`src/rtl/mult_div_seq_if.sv`:
```
// Handshake/bus bundle for mult_div_seq.
//   master: control FSM side (drives start/op/a/b, observes status and result)
//   slave : sequencer side
//   start      request pulse, sampled only while the sequencer is not busy
//   op[1:0]    00 MULT, 01 MULTU, 10 DIV, 11 DIVU
//   a, b       multiplicand/dividend, multiplier/divisor
//   busy       high while iterating
//   done       one-cycle completion strobe
//   div0       one-cycle divide-by-zero strobe, coincident with done
//   hi, lo     product halves, or remainder/quotient
interface mult_div_seq_if #(
    parameter int unsigned WIDTH = 32
);
    logic             start;
    logic [1:0]       op;
    logic [WIDTH-1:0] a;
    logic [WIDTH-1:0] b;
    logic             busy;
    logic             done;
    logic             div0;
    logic [WIDTH-1:0] hi;
    logic [WIDTH-1:0] lo;

    modport master (
        output start, op, a, b,
        input  busy, done, div0, hi, lo
    );

    modport slave (
        input  start, op, a, b,
        output busy, done, div0, hi, lo
    );
endinterface

```
`src/rtl/mult_div_seq.sv`:
```
// Iterative signed/unsigned multiply/divide sequencer, one bit per cycle.
// Multiply is shift-add on a 2*WIDTH accumulator; divide is restoring
// shift-subtract. Operands are converted to magnitudes at start and the
// result sign is applied on the final iteration.
// Ports:
//   clk    rising-edge clock
//   reset  asynchronous, active-high; clears all state and outputs
//   bus    mult_div_seq_if.slave (start/op/a/b in; busy/done/div0/hi/lo out)
// WIDTH must be >= 4 and even.
module mult_div_seq #(
    parameter int unsigned WIDTH = 32
) (
    input  logic           clk,
    input  logic           reset,
    mult_div_seq_if.slave  bus
);
    localparam int unsigned CNT_W = $clog2(WIDTH + 1);
    localparam int unsigned ACC_W = 2 * WIDTH;

    localparam logic [1:0] S_IDLE = 2'd0;
    localparam logic [1:0] S_RUN  = 2'd1;
    localparam logic [1:0] S_FIN  = 2'd2;

    logic [1:0]       state_q,   state_d;
    logic [CNT_W-1:0] cnt_q,     cnt_d;
    logic             is_div_q,  is_div_d;
    logic             neg_res_q, neg_res_d;   // negate product / quotient
    logic             neg_rem_q, neg_rem_d;   // negate remainder
    logic [WIDTH-1:0] opnd_q,    opnd_d;      // |multiplicand| or |divisor|
    logic [ACC_W-1:0] acc_q,     acc_d;
    logic             busy_q,    busy_d;
    logic             done_q,    done_d;
    logic             div0_q,    div0_d;
    logic [WIDTH-1:0] hi_q,      hi_d;
    logic [WIDTH-1:0] lo_q,      lo_d;

    logic             signed_op;
    logic             sgn_a, sgn_b;
    logic [WIDTH-1:0] mag_a, mag_b;
    logic [WIDTH:0]   mul_sum;
    logic [WIDTH:0]   div_sh;
    logic [WIDTH:0]   div_diff;
    logic             div_ge;
    logic [ACC_W-1:0] acc_step;
    logic [ACC_W-1:0] prod_fix;
    logic [WIDTH-1:0] quo_fix, rem_fix;

    // Operand magnitudes, single-iteration datapath and final sign fixup
    always_comb begin
        signed_op = ~bus.op[0];
        sgn_a     = signed_op & bus.a[WIDTH-1];
        sgn_b     = signed_op & bus.b[WIDTH-1];
        mag_a     = sgn_a ? WIDTH'(-bus.a) : bus.a;
        mag_b     = sgn_b ? WIDTH'(-bus.b) : bus.b;

        // Multiply: upper half accumulates, lower half shifts out the multiplier
        mul_sum   = {1'b0, acc_q[ACC_W-1:WIDTH]} + (acc_q[0] ? {1'b0, opnd_q} : (WIDTH+1)'(0));

        // Divide: partial remainder in upper half, dividend/quotient in lower half
        div_sh    = acc_q[ACC_W-1:WIDTH-1];
        div_diff  = div_sh - {1'b0, opnd_q};
        div_ge    = (div_sh >= {1'b0, opnd_q});

        if (is_div_q) begin
            acc_step = div_ge ? {div_diff[WIDTH-1:0], acc_q[WIDTH-2:0], 1'b1}
                              : {div_sh[WIDTH-1:0],   acc_q[WIDTH-2:0], 1'b0};
        end else begin
            acc_step = {mul_sum, acc_q[WIDTH-1:1]};
        end

        prod_fix = neg_res_q ? ACC_W'(-acc_step) : acc_step;
        quo_fix  = neg_res_q ? WIDTH'(-acc_step[WIDTH-1:0]) : acc_step[WIDTH-1:0];
        rem_fix  = neg_rem_q ? WIDTH'(-acc_step[ACC_W-1:WIDTH]) : acc_step[ACC_W-1:WIDTH];
    end

    // Next-state and output logic
    always_comb begin
        state_d   = state_q;
        cnt_d     = cnt_q;
        is_div_d  = is_div_q;
        neg_res_d = neg_res_q;
        neg_rem_d = neg_rem_q;
        opnd_d    = opnd_q;
        acc_d     = acc_q;
        busy_d    = busy_q;
        done_d    = 1'b0;
        div0_d    = 1'b0;
        hi_d      = hi_q;
        lo_d      = lo_q;

        case (state_q)
            S_IDLE, S_FIN: begin
                if (bus.start) begin
                    if (bus.op[1] && (bus.b == '0)) begin
                        // Zero divisor: report immediately, result registers untouched
                        state_d = S_FIN;
                        done_d  = 1'b1;
                        div0_d  = 1'b1;
                    end else begin
                        state_d   = S_RUN;
                        busy_d    = 1'b1;
                        cnt_d     = CNT_W'(WIDTH);
                        is_div_d  = bus.op[1];
                        neg_res_d = sgn_a ^ sgn_b;
                        neg_rem_d = bus.op[1] & sgn_a;
                        opnd_d    = bus.op[1] ? mag_b : mag_a;
                        acc_d     = {WIDTH'(0), (bus.op[1] ? mag_a : mag_b)};
                    end
                end else begin
                    state_d = S_IDLE;
                end
            end
            S_RUN: begin
                acc_d = acc_step;
                cnt_d = cnt_q - CNT_W'(1);
                if (cnt_q == CNT_W'(1)) begin
                    state_d = S_FIN;
                    busy_d  = 1'b0;
                    done_d  = 1'b1;
                    if (is_div_q) begin
                        hi_d = rem_fix;
                        lo_d = quo_fix;
                    end else begin
                        hi_d = prod_fix[ACC_W-1:WIDTH];
                        lo_d = prod_fix[WIDTH-1:0];
                    end
                end
            end
            default: begin
                state_d = S_IDLE;
                busy_d  = 1'b0;
            end
        endcase
    end

    // State registers
    always_ff @(posedge clk or posedge reset) begin
        if (reset) begin
            state_q   <= S_IDLE;
            cnt_q     <= '0;
            is_div_q  <= 1'b0;
            neg_res_q <= 1'b0;
            neg_rem_q <= 1'b0;
            opnd_q    <= '0;
            acc_q     <= '0;
            busy_q    <= 1'b0;
            done_q    <= 1'b0;
            div0_q    <= 1'b0;
            hi_q      <= '0;
            lo_q      <= '0;
        end else begin
            state_q   <= state_d;
            cnt_q     <= cnt_d;
            is_div_q  <= is_div_d;
            neg_res_q <= neg_res_d;
            neg_rem_q <= neg_rem_d;
            opnd_q    <= opnd_d;
            acc_q     <= acc_d;
            busy_q    <= busy_d;
            done_q    <= done_d;
            div0_q    <= div0_d;
            hi_q      <= hi_d;
            lo_q      <= lo_d;
        end
    end

    assign bus.busy = busy_q;
    assign bus.done = done_q;
    assign bus.div0 = div0_q;
    assign bus.hi   = hi_q;
    assign bus.lo   = lo_q;
endmodule

```
`src/flat_wrapper.sv`:
```
// flat-port wrapper written by rule: the top's interface ports become plain ports
module mult_div_seq_flat 
#(
    parameter int unsigned WIDTH = 32
)
  (clk, reset, bus_start, bus_op, bus_a, bus_b, bus_busy, bus_done, bus_div0, bus_hi, bus_lo);
  mult_div_seq_if #(.WIDTH(WIDTH)) bus_i ();
  input  logic clk;
  input  logic reset;
  input wire logic [$bits(bus_i.start)-1:0] bus_start;
  input wire logic [$bits(bus_i.op)-1:0] bus_op;
  input wire logic [$bits(bus_i.a)-1:0] bus_a;
  input wire logic [$bits(bus_i.b)-1:0] bus_b;
  output wire logic [$bits(bus_i.busy)-1:0] bus_busy;
  output wire logic [$bits(bus_i.done)-1:0] bus_done;
  output wire logic [$bits(bus_i.div0)-1:0] bus_div0;
  output wire logic [$bits(bus_i.hi)-1:0] bus_hi;
  output wire logic [$bits(bus_i.lo)-1:0] bus_lo;
  assign bus_i.start = bus_start;
  assign bus_i.op = bus_op;
  assign bus_i.a = bus_a;
  assign bus_i.b = bus_b;
  assign bus_busy = bus_i.busy;
  assign bus_done = bus_i.done;
  assign bus_div0 = bus_i.div0;
  assign bus_hi = bus_i.hi;
  assign bus_lo = bus_i.lo;
  mult_div_seq #(.WIDTH(WIDTH)) u_core (.clk(clk), .reset(reset), .bus(bus_i));
endmodule
```
`config.mk`:
```
export PLATFORM = asap7
export DESIGN_NAME = mult_div_seq_flat
export DESIGN_NICKNAME = d
export VERILOG_FILES = /design/src/rtl/mult_div_seq_if.sv /design/src/rtl/mult_div_seq.sv /design/src/flat_wrapper.sv
export SDC_FILE = /design/constraint.sdc
export NUM_CORES = 1
export LEC_CHECK = 0
export BUFFER_PORTS_ARGS = -buffer_cell BUFx3_ASAP7_75t_R
export CAP_MARGIN = 40
export CORE_AREA = 1.5 1.5 25.8 26
export CORNER = TC
export CTS_CLUSTER_DIAMETER = 30
export CTS_CLUSTER_SIZE = 16
export DETAILED_ROUTE_END_ITERATION = 6
export DIE_AREA = 0 0 27.3 27.5
export PLACE_DENSITY = 0.67
export SKIP_LAST_GASP = 1
export SLEW_MARGIN = 20
export SYNTH_ARGS = -nofsm -noshare
export SYNTH_HDL_FRONTEND = slang
export SYNTH_SLANG_ARGS = --single-unit
```
`constraint.sdc`:
```
# times in ps, capacitances in fF
create_clock -name clk -period 1290 [get_ports clk]
set_input_delay 258 -clock clk [delete_from_list [all_inputs] [get_ports clk]]
set_output_delay 258 -clock clk [all_outputs]
set_load 2 [all_outputs]
```
==> results of run 1 <==
metrics by stage:
stage	worst slack, ps	std cells
4_1_cts	330	2748
6_report	323	2751
2_1_floorplan	420	2568
3_5_place_dp	249	2716
3_3_place_gp	259	2715
5_1_grt	308	2751
worst max-delay path: cells and delay by family:
kind                   cells  cell delay (ps)
and+or+nand+nor           11              654
AOI/OAI and AO/OA          2               85
buffers and inverters      2               28
synth_stat cells, types with 9 or more instances:
library cell	number
OR4x1	39
AO22x1	16
AO31x2	12
NAND2x1	140
OR2x2	99
XNOR2x2	179
AND2x2	178
AO221x1	37
DFFASRHQNx1	174
NOR3x1	12
AO32x1	22
AOI21x1	45
OAI22x1	9
OA211x2	97
OR3x1	96
OA222x2	11
MAJx2	23
AND3x1	107
AOI211x1	11
AO21x1	226
OAI21x1	56
OA31x2	15
XOR2x2	65
AND4x1	41
BUFx2	182
NOR2x1	87
OR5x1	16
OA21x2	156
INVx1	191
metal layers:
| metal | GRT usage | wire, um | up-vias |
|---|---|---|---|
| M5 | 0.0266 | 207 | 0 |
| M2 | 0.300 | 2930 | 13200 |
| M6 | 0 | 0 | 0 |
| M7 | 0 | 0 | - |
| M4 | 0.0551 | 1210 | 196 |
| M1 | - | - | 8559 |
| M3 | 0.250 | 3910 | 1894 |
flip-flops by register name, indices dropped and copies added (netlist names):
name              cells
u_core.bus.hi        32
u_core.bus.done       1
u_core.acc_q         64
u_core.cnt_q          6
u_core.bus.lo        32
u_core.state_q        2
u_core.is_div_q       1
u_core.opnd_q        32
u_core.bus.div0       1
u_core.neg_rem_q      1
u_core.bus.busy       1
u_core.neg_res_q      1
how the worst max path moves through the flow:
stage	start	to	cells past startpoint
6_report	bus_b[0]	u_core.acc_q[26]	15
4_1_cts	bus_b[0]	u_core.acc_q[26]	15
5_1_grt	bus_b[0]	u_core.acc_q[26]	15
2_1_floorplan	bus_b[3]	u_core.opnd_q[24]	15
3_5_place_dp	bus_b[0]	u_core.acc_q[27]	15
3_3_place_gp	bus_b[0]	u_core.acc_q[24]	15
kinds of logic after synthesis:
family,Yosys count
other,1
buffers and inverters,374
DFF,174
and+or+nand+nor,829
AOI/OAI and AO/OA,748
xor gates and xnor gates,244
adders and majority gates,25
final cells by class:
cell class | instances | area (sq um) | share of cell area
clock buffer | 17 | 5.31 | 0.0168
clock inverter | 15 | 2.87 | 0.00912
inverter | 191 | 8.41 | 0.0267
multi-input combinational | 1846 | 205 | 0.649
sequential | 174 | 66.0 | 0.209
tap | 180 | 5.25 | 0.0167
tie | 174 | 7.61 | 0.0242
timing repair buffer | 154 | 15.0 | 0.0478
==> metrics.json, run 1 <==
{
  "die_width": {"value": 27.3, "unit": "um"},
  "fp.dieArea": {"value": 751, "unit": "sq um"},
  "cp.required": {"value": 1359, "unit": "ps"},
  "syn_to_final_growth": {"value": 7.78, "unit": "%"},
  "max-clock-path-buffers": {"value": 2},
  "htree_levels": {"value": 4},
  "globalRouteTotalUtil": {"value": 0.129},
  "number_of_global_route_vias_before_repair": {"value": 20400},
  "hold_path_depth": {"value": 1},
  "post_synth_num_cell_types": {"value": 41},
  "detail_route.iter0.violations": {"value": 676},
  "synth_compound_area_frac": {"value": 0.295},
  "synth_warn": {"value": 1},
  "final_common_cell": {"value": "AO21x1"},
  "overflow": {"value": 0},
  "root_buffer_master": {"value": "BUFx8"},
  "syn_area": {"value": 292, "unit": "sq um"},
  "final.period_utilization": {"value": 0.749},
  "finish.utilization": {"value": 0.535},
  "finalSetupTns": {"value": 0, "unit": "ps"},
  "place.gp.congestion": {"value": 0.645},
  "synth_xor_area_frac": {"value": 0.134},
  "max_clock_freq": {"value": 1.03, "unit": "GHz"},
  "synth_simple_gate_area_share": {"value": 0.259},
  "register_clock_pin_slew_on_the_reported_worst_setup_and_hold_paths": {"value": 15, "unit": "ps"},
  "hold_class": {"value": "reg -> reg"},
  "asyncSetResetFlopFracSynth": {"value": 1.00},
  "detail-route-antenna-nets": {"value": 0},
  "avgSynthCellArea": {"value": 0.122, "unit": "sq um"},
  "cpPeakStageDelay": {"value": 116, "unit": "ps"},
  "commonest_cells_after_routing_fill_and_taps_aside": {"value": "AO21x1 (226), INVx1 (189), XNOR2x2 (179)"},
  "timing.critical_path.fanout_max": {"value": 48},
  "hold_path.startpoint": {"value": "u_core.bus.hi[0]"},
  "die_y": {"value": 27.5, "unit": "um"},
  "antenna-diode-count": {"value": 0},
  "cts_inserted_buffers": {"value": 17},
  "post-synth-top-area-fraction": {"value": 0.226},
  "regToRegSetupSlack": {"value": 431, "unit": "ps"},
  "synth_comb_area_leader": {"value": "compound AO/OA/AOI/OAI gates"},
  "post_drt_wl_per_cell": {"value": 3.00, "unit": "um"},
  "run_status": {"value": "finished clean"},
  "synth.ff_latch_count": {"value": 174},
  "seq_area_frac_synth": {"value": 0.226},
  "layout_min_cycle_time": {"value": 967, "unit": "ps"},
  "rsz0062_at_grt": {"value": "no"},
  "max_slew_violation_total_from_the_final_report": {"value": 0},
  "postRouteWirelength": {"value": 8260, "unit": "um"},
  "critical_path.reg2reg.startpoint": {"value": "u_core.opnd_q[11]"},
  "clock_latency_late_sink": {"value": 91, "unit": "ps"},
  "tritoncts": {"value": "built"},
  "critPathCaptureType": {"value": "register"},
  "startpoint_type": {"value": "primary input"},
  "post-route-cell-area": {"value": 315, "unit": "sq um"},
  "timing.final.hold_violations": {"value": 0},
  "synth.area.top_cells": {"value": "DFFASRHQNx1 (23%), XNOR2x2 (9.8%), AO21x1 (6.8%)"},
  "yosys.area_share.adder": {"value": 0.0117},
  "number_of_cells_on_the_worst_reg_to_reg_path": {"value": 14},
  "max-cap-violations": {"value": 0},
  "postSynth.topFlopCell": {"value": "DFFASRHQNx1"},
  "worst_ep_arrival_time": {"value": 1036, "unit": "ps"},
  "post_cts_resized": {"value": 0},
  "design.portCount": {"value": 136},
  "port_buffers": {"value": 135},
  "total_setup_violations_reported_at_the_end_of_the_flow": {"value": 0},
  "post_cts_setup_buffers": {"value": 0},
  "cts_sink_count": {"value": 174},
  "core_region_area": {"value": 589, "unit": "sq um"},
  "total_iterations_of_the_first_detailed_routing_run": {"value": 5},
  "grt_start_max_net_pins": {"value": 99},
  "worst_slew_margin_rel": {"value": 0.157},
  "placement_rows": {"value": 90},
  "dpl.hpwl": {"value": 6360, "unit": "um"},
  "grt_pass1_wl": {"value": 12100, "unit": "um"},
  "route.vias.total": {"value": 23900},
  "mapped_cells": {"value": 2395},
  "whs": {"value": 59.0, "unit": "ps"},
  "slew_worst_pin": {"value": 270, "unit": "ps"},
  "layout.filler_cells": {"value": 3154},
  "synth_largest_area_cell": {"value": "DFFASRHQNx1"},
  "crit_slowest_cell": {"value": "NAND2x1"},
  "cp_dominant_cell_by_count": {"value": "OR4x1"},
  "worst_r2r_endpoint": {"value": "u_core.bus.hi[30]"},
  "cts_hold_buf": {"value": 0},
  "placedInstanceArea": {"value": 306, "unit": "sq um"},
  "fin_skew": {"value": 14.7, "unit": "ps"},
  "nets": {"value": 2629},
  "crit_path_cell_trace": {"value": "BUFx3 -> OR4x1 -> OR3x1 -> OR3x1 -> OR4x1 -> OR4x1 -> OR5x1 -> OR4x1 -> OR5x1 -> OR4x1 -> AND3x2 -> NAND2x1 -> OA222x2 -> INVx1 -> AO21x1"},
  "routed_via_density": {"value": 8.68},
  "hold_end": {"value": "u_core.bus.hi[0]"},
  "post-route-drc-count": {"value": 0},
  "worstSetupPathType": {"value": "in -> reg"},
  "floorplan.initialDensity": {"value": 0.496},
  "layout_cell_share_with_drive_strength_beyond_1": {"value": 0.406}
}
Power of run 1 is left out: the tool's default activity adds up to more than one toggle a clock period on the data nets, which glitch-free logic cannot reach.
==> inputs of run 2 (changes only) <==
--- a/config.mk
+++ b/config.mk
@@ -5,14 +5,15 @@
 export SDC_FILE = /design/constraint.sdc
 export NUM_CORES = 1
 export LEC_CHECK = 0
+export ABC_AREA = 1
 export BUFFER_PORTS_ARGS = -buffer_cell BUFx3_ASAP7_75t_R
 export CAP_MARGIN = 40
-export CORE_AREA = 1.5 1.5 25.8 26
+export CORE_AREA = 1.5 1.5 27.5 27.7
 export CORNER = TC
 export CTS_CLUSTER_DIAMETER = 30
 export CTS_CLUSTER_SIZE = 16
 export DETAILED_ROUTE_END_ITERATION = 6
-export DIE_AREA = 0 0 27.3 27.5
+export DIE_AREA = 0 0 29 29.2
 export PLACE_DENSITY = 0.67
 export SKIP_LAST_GASP = 1
 export SLEW_MARGIN = 20
==> constraint.sdc (replaced) <==
# times in ps, capacitances in fF
create_clock -name clk -period 930 [get_ports clk]
set_input_delay 186 -clock clk [delete_from_list [all_inputs] [get_ports clk]]
set_output_delay 186 -clock clk [all_outputs]
set_load 2 [all_outputs]
==> run 2 against run 1 <==
Critical path depth increased by 3; worst hold slack got worse by 2.5 ps; routed wire length increased by 9.1%.
==> metrics.json, run 2 <==
{
  "run_status": {"value": "finished clean"},
  "rsz0062_at_grt": {"value": "no"},
  "total_power_consumption_of_the_routed_design": {"value": 0.00354, "unit": "W"},
  "placement_rows": {"value": 96, "change": "+6.7%"},
  "overflow": {"value": 0, "change": "unchanged"},
  "dpl.hpwl": {"value": 7450, "unit": "um", "change": "+17%"},
  "post_cts_setup_buffers": {"value": 0, "change": "unchanged"},
  "htree_levels": {"value": 4, "change": "unchanged"},
  "yosys.area_share.adder": {"value": 0.00161, "change": "-0.0101"},
  "asyncSetResetFlopFracSynth": {"value": 1.00, "change": "unchanged"},
  "ir_worst_vdd": {"value": 3.12, "unit": "mV"},
  "layout_min_cycle_time": {"value": 701, "unit": "ps"},
  "total_iterations_of_the_first_detailed_routing_run": {"value": 4, "change": "-1"},
  "postRouteWirelength": {"value": 9010, "unit": "um", "change": "+9.1%"},
  "total_setup_violations_reported_at_the_end_of_the_flow": {"value": 0, "change": "unchanged"},
  "nets": {"value": 3217, "change": "+22%"},
  "die_width": {"value": 29, "unit": "um", "change": "+6.2%"},
  "synth.most_common_cell": {"value": "INVx1"},
  "route.vias.total": {"value": 25600, "change": "+7.3%"},
  "worst_ep_arrival_time": {"value": 771, "unit": "ps", "change": "-265 ps"},
  "syn_to_final_growth": {"value": 7.66, "unit": "%"},
  "clock_latency_late_sink": {"value": 85, "unit": "ps", "change": "-7 ps"},
  "synth_common_cells": {"value": "INVx1 (421), NAND2x1 (404), NOR2x1 (365), AOI21x1 (225), OAI21x1 (221)"},
  "synth_comb_area_leader": {"value": "simple AND/OR/NAND/NOR gates"},
  "power-per-cell-area": {"value": 9840, "unit": "mW/mm^2"},
  "post_synth_num_cell_types": {"value": 50, "change": "+22%"},
  "design.portCount": {"value": 136, "change": "unchanged"},
  "cts_sink_count": {"value": 174, "change": "unchanged"},
  "tritoncts": {"value": "built"},
  "max-clock-path-buffers": {"value": 2, "change": "unchanged"},
  "port_buffers": {"value": 135, "change": "unchanged"},
  "cts_inserted_buffers": {"value": 17, "change": "unchanged"},
  "number_of_placed_instances_with_taps_included": {"value": 3364, "change": "+24%"},
  "grt_pass1_wl": {"value": 13400, "unit": "um", "change": "+11%"},
  "fp.dieArea": {"value": 847, "unit": "sq um", "change": "+13%"},
  "place.gp.congestion": {"value": 0.632, "change": "-1.9%"},
  "cp.required": {"value": 1000, "unit": "ps", "change": "-359 ps"},
  "cpPeakStageDelay": {"value": 78, "unit": "ps", "change": "-38 ps"},
  "seq_area_frac_synth": {"value": 0.197, "change": "-0.0285"},
  "regToRegSetupSlack": {"value": 247, "unit": "ps", "change": "-184 ps"},
  "routed_via_density": {"value": 7.54, "change": "-13%"},
  "synth_largest_area_cell": {"value": "DFFASRHQNx1"},
  "synth.ff_latch_count": {"value": 174, "change": "unchanged"},
  "core_region_area": {"value": 673, "unit": "sq um", "change": "+14%"},
  "worst_slew_margin_rel": {"value": 0.198, "change": "+0.0412"},
  "placement.setup.worst_slack": {"value": 150, "unit": "ps", "change": "-99.3 ps"},
  "hold_class": {"value": "reg -> reg"},
  "max_slew_violation_total_from_the_final_report": {"value": 0, "change": "unchanged"},
  "timing.critical_path.fanout_max": {"value": 34, "change": "-29%"},
  "grt_start_max_net_pins": {"value": 123, "change": "+24%"},
  "timing.final.hold_violations": {"value": 0, "change": "unchanged"},
  "register_clock_pin_slew_on_the_reported_worst_setup_and_hold_paths": {"value": 14, "unit": "ps", "change": "about the same"},
  "layout_cell_share_with_drive_strength_beyond_1": {"value": 0.228, "change": "-0.178"},
  "startpoint_type": {"value": "primary input"},
  "whs": {"value": 56.5, "unit": "ps", "change": "-2.48 ps"},
  "cts_hold_buf": {"value": 0, "change": "unchanged"},
  "postSynth.topFlopCell": {"value": "DFFASRHQNx1"},
  "post-route-drc-count": {"value": 0, "change": "unchanged"},
  "max-cap-violations": {"value": 0, "change": "unchanged"},
  "largest_register_ffs": {"value": 64, "change": "unchanged"},
  "globalRouteTotalUtil": {"value": 0.127, "change": "-0.00182"},
  "largest_register": {"value": "u_core.acc_q"},
  "post-synth-top-area-fraction": {"value": 0.197, "change": "-0.0285"},
  "crit_path_cell_trace": {"value": "BUFx3 -> NOR2x1 -> NAND2x1 -> OR3x1 -> OR3x1 -> OR3x1 -> NOR2x1 -> AND2x2 -> AND3x2 -> NAND2x2 -> NOR2x2 -> NAND2x2 -> NOR2x2 -> AOI21x1 -> BUFx3 -> AND2x2 -> NAND2x1 -> NAND3x1"},
  "slew_worst_pin": {"value": 257, "unit": "ps", "change": "-13.2 ps"},
  "antenna-diode-count": {"value": 0, "change": "unchanged"},
  "stdcell_count": {"value": 3398, "change": "+24%"},
  "final_common_cell": {"value": "INVx1"},
  "critPathCaptureType": {"value": "register"},
  "avgSynthCellArea": {"value": 0.115, "unit": "sq um", "change": "-6.1%"},
  "die_y": {"value": 29.2, "unit": "um", "change": "+6.2%"},
  "syn_area": {"value": 335, "unit": "sq um", "change": "+14%"},
  "cp_dominant_cell_by_count": {"value": "OR3x1"},
  "post_cts_resized": {"value": 0, "change": "unchanged"},
  "root_buffer_master": {"value": "BUFx8"},
  "synth_xor_area_frac": {"value": 0.107, "change": "-0.0268"},
  "synth_simple_gate_area_share": {"value": 0.328, "change": "+0.0696"},
  "crit_slowest_cell": {"value": "AND2x2"},
  "detail-route-antenna-nets": {"value": 0, "change": "unchanged"},
  "timing.final.ws_setup": {"value": 229, "unit": "ps", "change": "-93.8 ps"},
  "max_clock_freq": {"value": 1.43, "unit": "GHz"},
  "synth_compound_area_frac": {"value": 0.269, "change": "-0.0264"},
  "final.period_utilization": {"value": 0.753},
  "fin_skew": {"value": 8.08, "unit": "ps", "change": "-6.66 ps"},
  "worstSetupPathType": {"value": "in -> reg"},
  "synth.area.top_cells": {"value": "DFFASRHQNx1 (20%), NAND2x1 (11%), NOR2x1 (9.5%)"},
  "post_drt_wl_per_cell": {"value": 2.65, "unit": "um", "change": "-12%"},
  "finalSetupTns": {"value": 0, "unit": "ps", "change": "unchanged"},
  "mapped_cells": {"value": 2918, "change": "+22%"},
  "synth_warn": {"value": 1, "change": "unchanged"},
  "detail_route.iter0.violations": {"value": 551, "change": "-18%"},
  "leakagePower": {"value": 265, "unit": "nW"},
  "number_of_global_route_vias_before_repair": {"value": 23300, "change": "+14%"},
  "commonest_cells_after_routing_fill_and_taps_aside": {"value": "INVx1 (417), NAND2x1 (404), NOR2x1 (365)"},
  "floorplan.initialDensity": {"value": 0.497, "change": "+0.000817"}
}
## run 2: cell types whose count changed after synthesis, sizes merged, moves of 78 or more
| cell | previous run | this run |
|---|---|---|
| NOR2 | 87 | 401 |
| XNOR2 | 179 | 47 |
| OA21 | 156 | 78 |
| OA211 | 97 | 8 |
| INV | 191 | 454 |
| XOR2 | 65 | 175 |
| OR2 | 99 | 2 |
| AOI21 | 45 | 225 |
| OAI21 | 56 | 221 |
| NAND2 | 140 | 449 |
## run 2: final cells by class
| cell class | count | area [sq um] |
|---|---|---|
| clock inverter | 8 | 1.27 |
| inverter | 454 | 20.6 |
| multi-input combinational | 2167 | 236 |
| tap | 241 | 7.03 |
| tie | 174 | 7.61 |
| clock buffer | 22 | 6.17 |
| sequential | 174 | 66.0 |
| timing repair buffer | 158 | 15.3 |
| fill | 3720 | 313 |
## run 2: worst paths after layout
| kind | end | cells past startpoint | start |
|---|---|---|---|
| worst max-delay path | u_core.acc_q[25] | 18 | bus_b[0] |
| worst min-delay path | u_core.bus.hi[8] | 1 | u_core.bus.hi[8] |
| worst max register to register | u_core.bus.hi[12] | 20 | u_core.acc_q[0] |
| worst min register to register | u_core.bus.hi[8] | 1 | u_core.bus.hi[8] |
| max in group asynchronous | u_core.bus.done | 4 | reset |
| min in group asynchronous | u_core.bus.hi[19] | 2 | reset |
## run 2: kinds of logic after synthesis
| kind of cell | after synthesis |
|---|---|
| and+or+nand+nor | 1128 |
| AOI/OAI and AO/OA | 814 |
| buffers and inverters | 576 |
| xor gates and xnor gates | 222 |
| DFF | 174 |
| adders and majority gates | 3 |
| other | 1 |
## run 2: worst max-delay path: cells and delay by family
kind / cells / cell delay (ps)
buffers and inverters: 2 / 83
AND/OR/NAND/NOR: 15 / 443
AO/OA/AOI/OAI: 1 / 44
## run 2: where the power goes
group,leakage [nW],internal (W),switching [W]
Combinational,224,0.00107,0.00172
Sequential,30.2,0.000359,0.000144
Clock,10.7,0.000145,0.000102
Total,265,0.00157,0.00197
## run 2: per-stage QoR
step                 util  cell area [sq um]
CTS                 0.533                359
global route        0.535                360
global placement    0.522                351
finish              0.535                360
detailed placement  0.522                351
floorplan               -                342
## run 2: metal layers
metal | wire length [um] | track usage | vias up | part of all wire
M1 | - | - | 9571 | -
M2 | 3230 | 0.287 | 14200 | 0.36
M3 | 4520 | 0.266 | 1654 | 0.50
M4 | 921 | 0.0322 | 211 | 0.10
M5 | 313 | 0.0304 | 6 | 0.035
M6 | 14 | 0.00190 | 2 | 0.0016
M7 | 11 | 0.00137 | - | 0.0012
Note: power is estimated with default switching activity, not from simulation.
==> inputs of run 3 (changes only) <==
==> constraint.sdc (replaced) <==
# times in ps, capacitances in fF
create_clock -name clk -period 715 [get_ports clk]
set_input_delay 143 -clock clk [delete_from_list [all_inputs] [get_ports clk]]
set_output_delay 143 -clock clk [all_outputs]
set_load 2 [all_outputs]
==> run 3 against run 2 <==
Register-to-register slack got worse by 200 ps; die area did not move; clock-buffer cell count is the same; via count increased by 0.57%; critical endpoint is now u_core.bus.hi[20]; sequential power grew 26%; clock power is 33% higher.
==> metrics.json, run 3 (synthesized netlist as in run 2, its figures left out) <==
{
  "run_status": {"value": "finished clean"},
  "total_setup_violations_reported_at_the_end_of_the_flow": {"value": 0, "change": "unchanged"},
  "htree_levels": {"value": 4, "change": "unchanged"},
  "routed_via_density": {"value": 7.54, "change": "about the same"},
  "design.portCount": {"value": 136, "change": "unchanged"},
  "worst_r2r_endpoint": {"value": "u_core.bus.hi[20]"},
  "postRouteWirelength": {"value": 9090, "unit": "um", "change": "+0.92%"},
  "multiInputGateArea": {"value": 236, "unit": "sq um", "change": "unchanged"},
  "number_of_cells_on_the_worst_reg_to_reg_path": {"value": 22, "change": "+10%"},
  "dpl.hpwl": {"value": 7580, "unit": "um", "change": "+1.7%"},
  "crit_slowest_cell": {"value": "DFFASRHQNx1"},
  "clock_latency_late_sink": {"value": 86, "unit": "ps", "change": "about the same"},
  "detail-route-antenna-nets": {"value": 0, "change": "unchanged"},
  "finalSetupTns": {"value": 0, "unit": "ps", "change": "unchanged"},
  "power-per-cell-area": {"value": 12800, "unit": "mW/mm^2", "change": "+30%"},
  "cp_bufs_invs": {"value": 4, "change": "+2"},
  "regToRegSetupSlack": {"value": 42, "unit": "ps", "change": "-205 ps"},
  "critPathCaptureType": {"value": "register"},
  "cts_sink_count": {"value": 174, "change": "unchanged"},
  "cpPeakStageDelay": {"value": 76, "unit": "ps", "change": "about the same"},
  "max_clock_freq": {"value": 1.49, "unit": "GHz"},
  "worstSetupPathType": {"value": "reg -> reg"},
  "leakagePower": {"value": 266, "unit": "nW", "change": "+0.19%"},
  "post_drt_wl_per_cell": {"value": 2.66, "unit": "um", "change": "+0.27%"},
  "timing.critical_path.fanout_max": {"value": 18, "change": "-47%"},
  "floorplan.initialDensity": {"value": 0.497, "change": "unchanged"},
  "cp.required": {"value": 777, "unit": "ps", "change": "-223 ps"},
  "root_buffer_master": {"value": "BUFx8"},
  "ff_latch_area": {"value": 66.0, "unit": "sq um", "change": "unchanged"},
  "post_cts_resized": {"value": 0, "change": "unchanged"},
  "crit_path_cell_trace": {"value": "BUFx6f -> NOR2x1 -> INVx1 -> FAx1 -> NAND3x1 -> AOI21x1 -> NAND2x1 -> NAND2x1 -> AOI21x1 -> XOR2x2 -> NOR2x1 -> AOI21x1 -> NAND2x2 -> NOR2x2 -> NAND2x1 -> INVx2 -> NAND2x1 -> AOI21x1 -> INVx1 -> AOI21x1 -> OAI21x1 -> NAND2x1"},
  "stdcell_count": {"value": 3420, "change": "+0.65%"},
  "largest_register_ffs": {"value": 64, "change": "unchanged"},
  "critical_path.reg2reg.startpoint": {"value": "u_core.acc_q[0]"},
  "overflow": {"value": 0, "change": "unchanged"},
  "commonest_cells_after_routing_fill_and_taps_aside": {"value": "INVx1 (417), NAND2x1 (404), NOR2x1 (365)"},
  "place.gp.congestion": {"value": 0.654, "change": "+3.4%"},
  "total_power_consumption_of_the_routed_design": {"value": 0.00464, "unit": "W", "change": "+31%"},
  "die_y": {"value": 29.2, "unit": "um", "change": "unchanged"},
  "grt_pass1_wl": {"value": 13400, "unit": "um", "change": "+0.22%"},
  "slew_worst_pin": {"value": 209, "unit": "ps", "change": "-47.3 ps"},
  "number_of_global_route_vias_before_repair": {"value": 23100, "change": "-0.64%"},
  "final_common_cell": {"value": "INVx1"},
  "total_iterations_of_the_first_detailed_routing_run": {"value": 4, "change": "unchanged"},
  "post_cts_setup_buffers": {"value": 0, "change": "unchanged"},
  "detail_route.iter0.violations": {"value": 450, "change": "-18%"},
  "fin_skew": {"value": 9.35, "unit": "ps", "change": "+1.27 ps"},
  "max-cap-violations": {"value": 0, "change": "unchanged"},
  "worst_ep_arrival_time": {"value": 735, "unit": "ps", "change": "-36 ps"},
  "cpLargestDelayFamily": {"value": "simple AND/OR/NAND/NOR gates"},
  "fp.dieArea": {"value": 847, "unit": "sq um", "change": "unchanged"},
  "globalRouteTotalUtil": {"value": 0.128, "change": "+0.000686"},
  "timing.final.hold_violations": {"value": 0, "change": "unchanged"},
  "tritoncts": {"value": "built"},
  "hold_class": {"value": "reg -> reg"},
  "number_of_placed_instances_with_taps_included": {"value": 3388, "change": "+0.71%"},
  "largest_register": {"value": "u_core.acc_q"},
  "timing.critical_path.depth": {"value": 22, "change": "+4"},
  "register_clock_pin_slew_on_the_reported_worst_setup_and_hold_paths": {"value": 14, "unit": "ps", "change": "about the same"},
  "placement_rows": {"value": 96, "change": "unchanged"},
  "worst_setup_path_endpoint": {"value": "u_core.bus.hi[20]"},
  "port_buffers": {"value": 135, "change": "unchanged"},
  "route.vias.total": {"value": 25800, "change": "+0.57%"},
  "layout_cell_share_with_drive_strength_beyond_1": {"value": 0.233, "change": "+0.00534"},
  "syn_to_final_growth": {"value": 8.10, "unit": "%"},
  "startpoint_type": {"value": "register"},
  "crit_path_from": {"value": "u_core.acc_q[0]"},
  "grt_start_max_net_pins": {"value": 105, "change": "-15%"},
  "post-route-drc-count": {"value": 0, "change": "unchanged"},
  "max-clock-path-buffers": {"value": 2, "change": "unchanged"},
  "antenna-diode-count": {"value": 0, "change": "unchanged"},
  "rsz0062_at_grt": {"value": "no"},
  "max_slew_violation_total_from_the_final_report": {"value": 0, "change": "unchanged"},
  "core_region_area": {"value": 673, "unit": "sq um", "change": "unchanged"},
  "worst_slew_margin_rel": {"value": 0.346, "change": "+0.148"},
  "layout_min_cycle_time": {"value": 673, "unit": "ps"},
  "cts_inserted_buffers": {"value": 17, "change": "unchanged"},
  "whs": {"value": 56.5, "unit": "ps", "change": "-0.00910 ps"},
  "nets": {"value": 3237, "change": "+0.62%"},
  "cts_hold_buf": {"value": 0, "change": "unchanged"},
  "die_width": {"value": 29, "unit": "um", "change": "unchanged"},
  "ir_worst_vdd": {"value": 4.29, "unit": "mV", "change": "+37%"},
  "layout.filler_cells": {"value": 3736, "change": "+0.43%"},
  "final.period_utilization": {"value": 0.941}
}
==> run 3: changes by cell type in the layout (fill, tap and decap cells not counted), sizes merged <==
cell | previous run | this run
CKINVDC | 2 | 4
BUF | 180 | 200
==> run 3: layer usage <==
metal  GRT usage  up-vias  routed length (um)
M7             0        -                   0
M3         0.263     1709                4530
M5        0.0310        2                 305
M4        0.0421      184                1080
M1             -     9611                   -
M6             0        0                   2
M2         0.286    14300                3180
==> run 3: worst min-delay path by stage <==
stage | startpoint | to | slack, ps | cells past startpoint
global placement | u_core.bus.hi[14] | u_core.bus.hi[14] | 57 | 1
finish | u_core.bus.hi[14] | u_core.bus.hi[14] | 57 | 1
CTS | u_core.bus.hi[8] | u_core.bus.hi[8] | 57 | 1
detailed placement | u_core.bus.hi[8] | u_core.bus.hi[8] | 57 | 1
floorplan | u_core.bus.hi[11] | u_core.bus.hi[11] | 55 | 1
global route | u_core.bus.hi[8] | u_core.bus.hi[8] | 58 | 1
==> run 3: area by class of cell <==
class                           instances  share of cell area
Clock buffer                           22              0.0171
Clock inverter                         10             0.00532
Inverter                              454              0.0569
Multi-Input combinational cell       2167               0.653
Sequential cell                       174               0.182
Tap cell                              241              0.0194
Tie cell                              174              0.0210
Timing Repair Buffer                  178              0.0445
==> run 3: power by group <==
group	total, W	switching, W	internal, W
sequential	0.000633	0.000167	0.000467
combinational	0.00368	0.00228	0.00140
clock	0.000329	0.000138	0.000191
total	0.00464	0.00258	0.00206
==> run 3: through the flow <==
step	utilization	instance area, sq um	setup slack (ps)
after global routing	0.537	362	21.1
after CTS	0.537	362	48.1
after detailed placement	0.525	354	47.3
final	0.537	362	42.0
after floorplan	-	342	97.4
after global placement	0.525	354	52.6
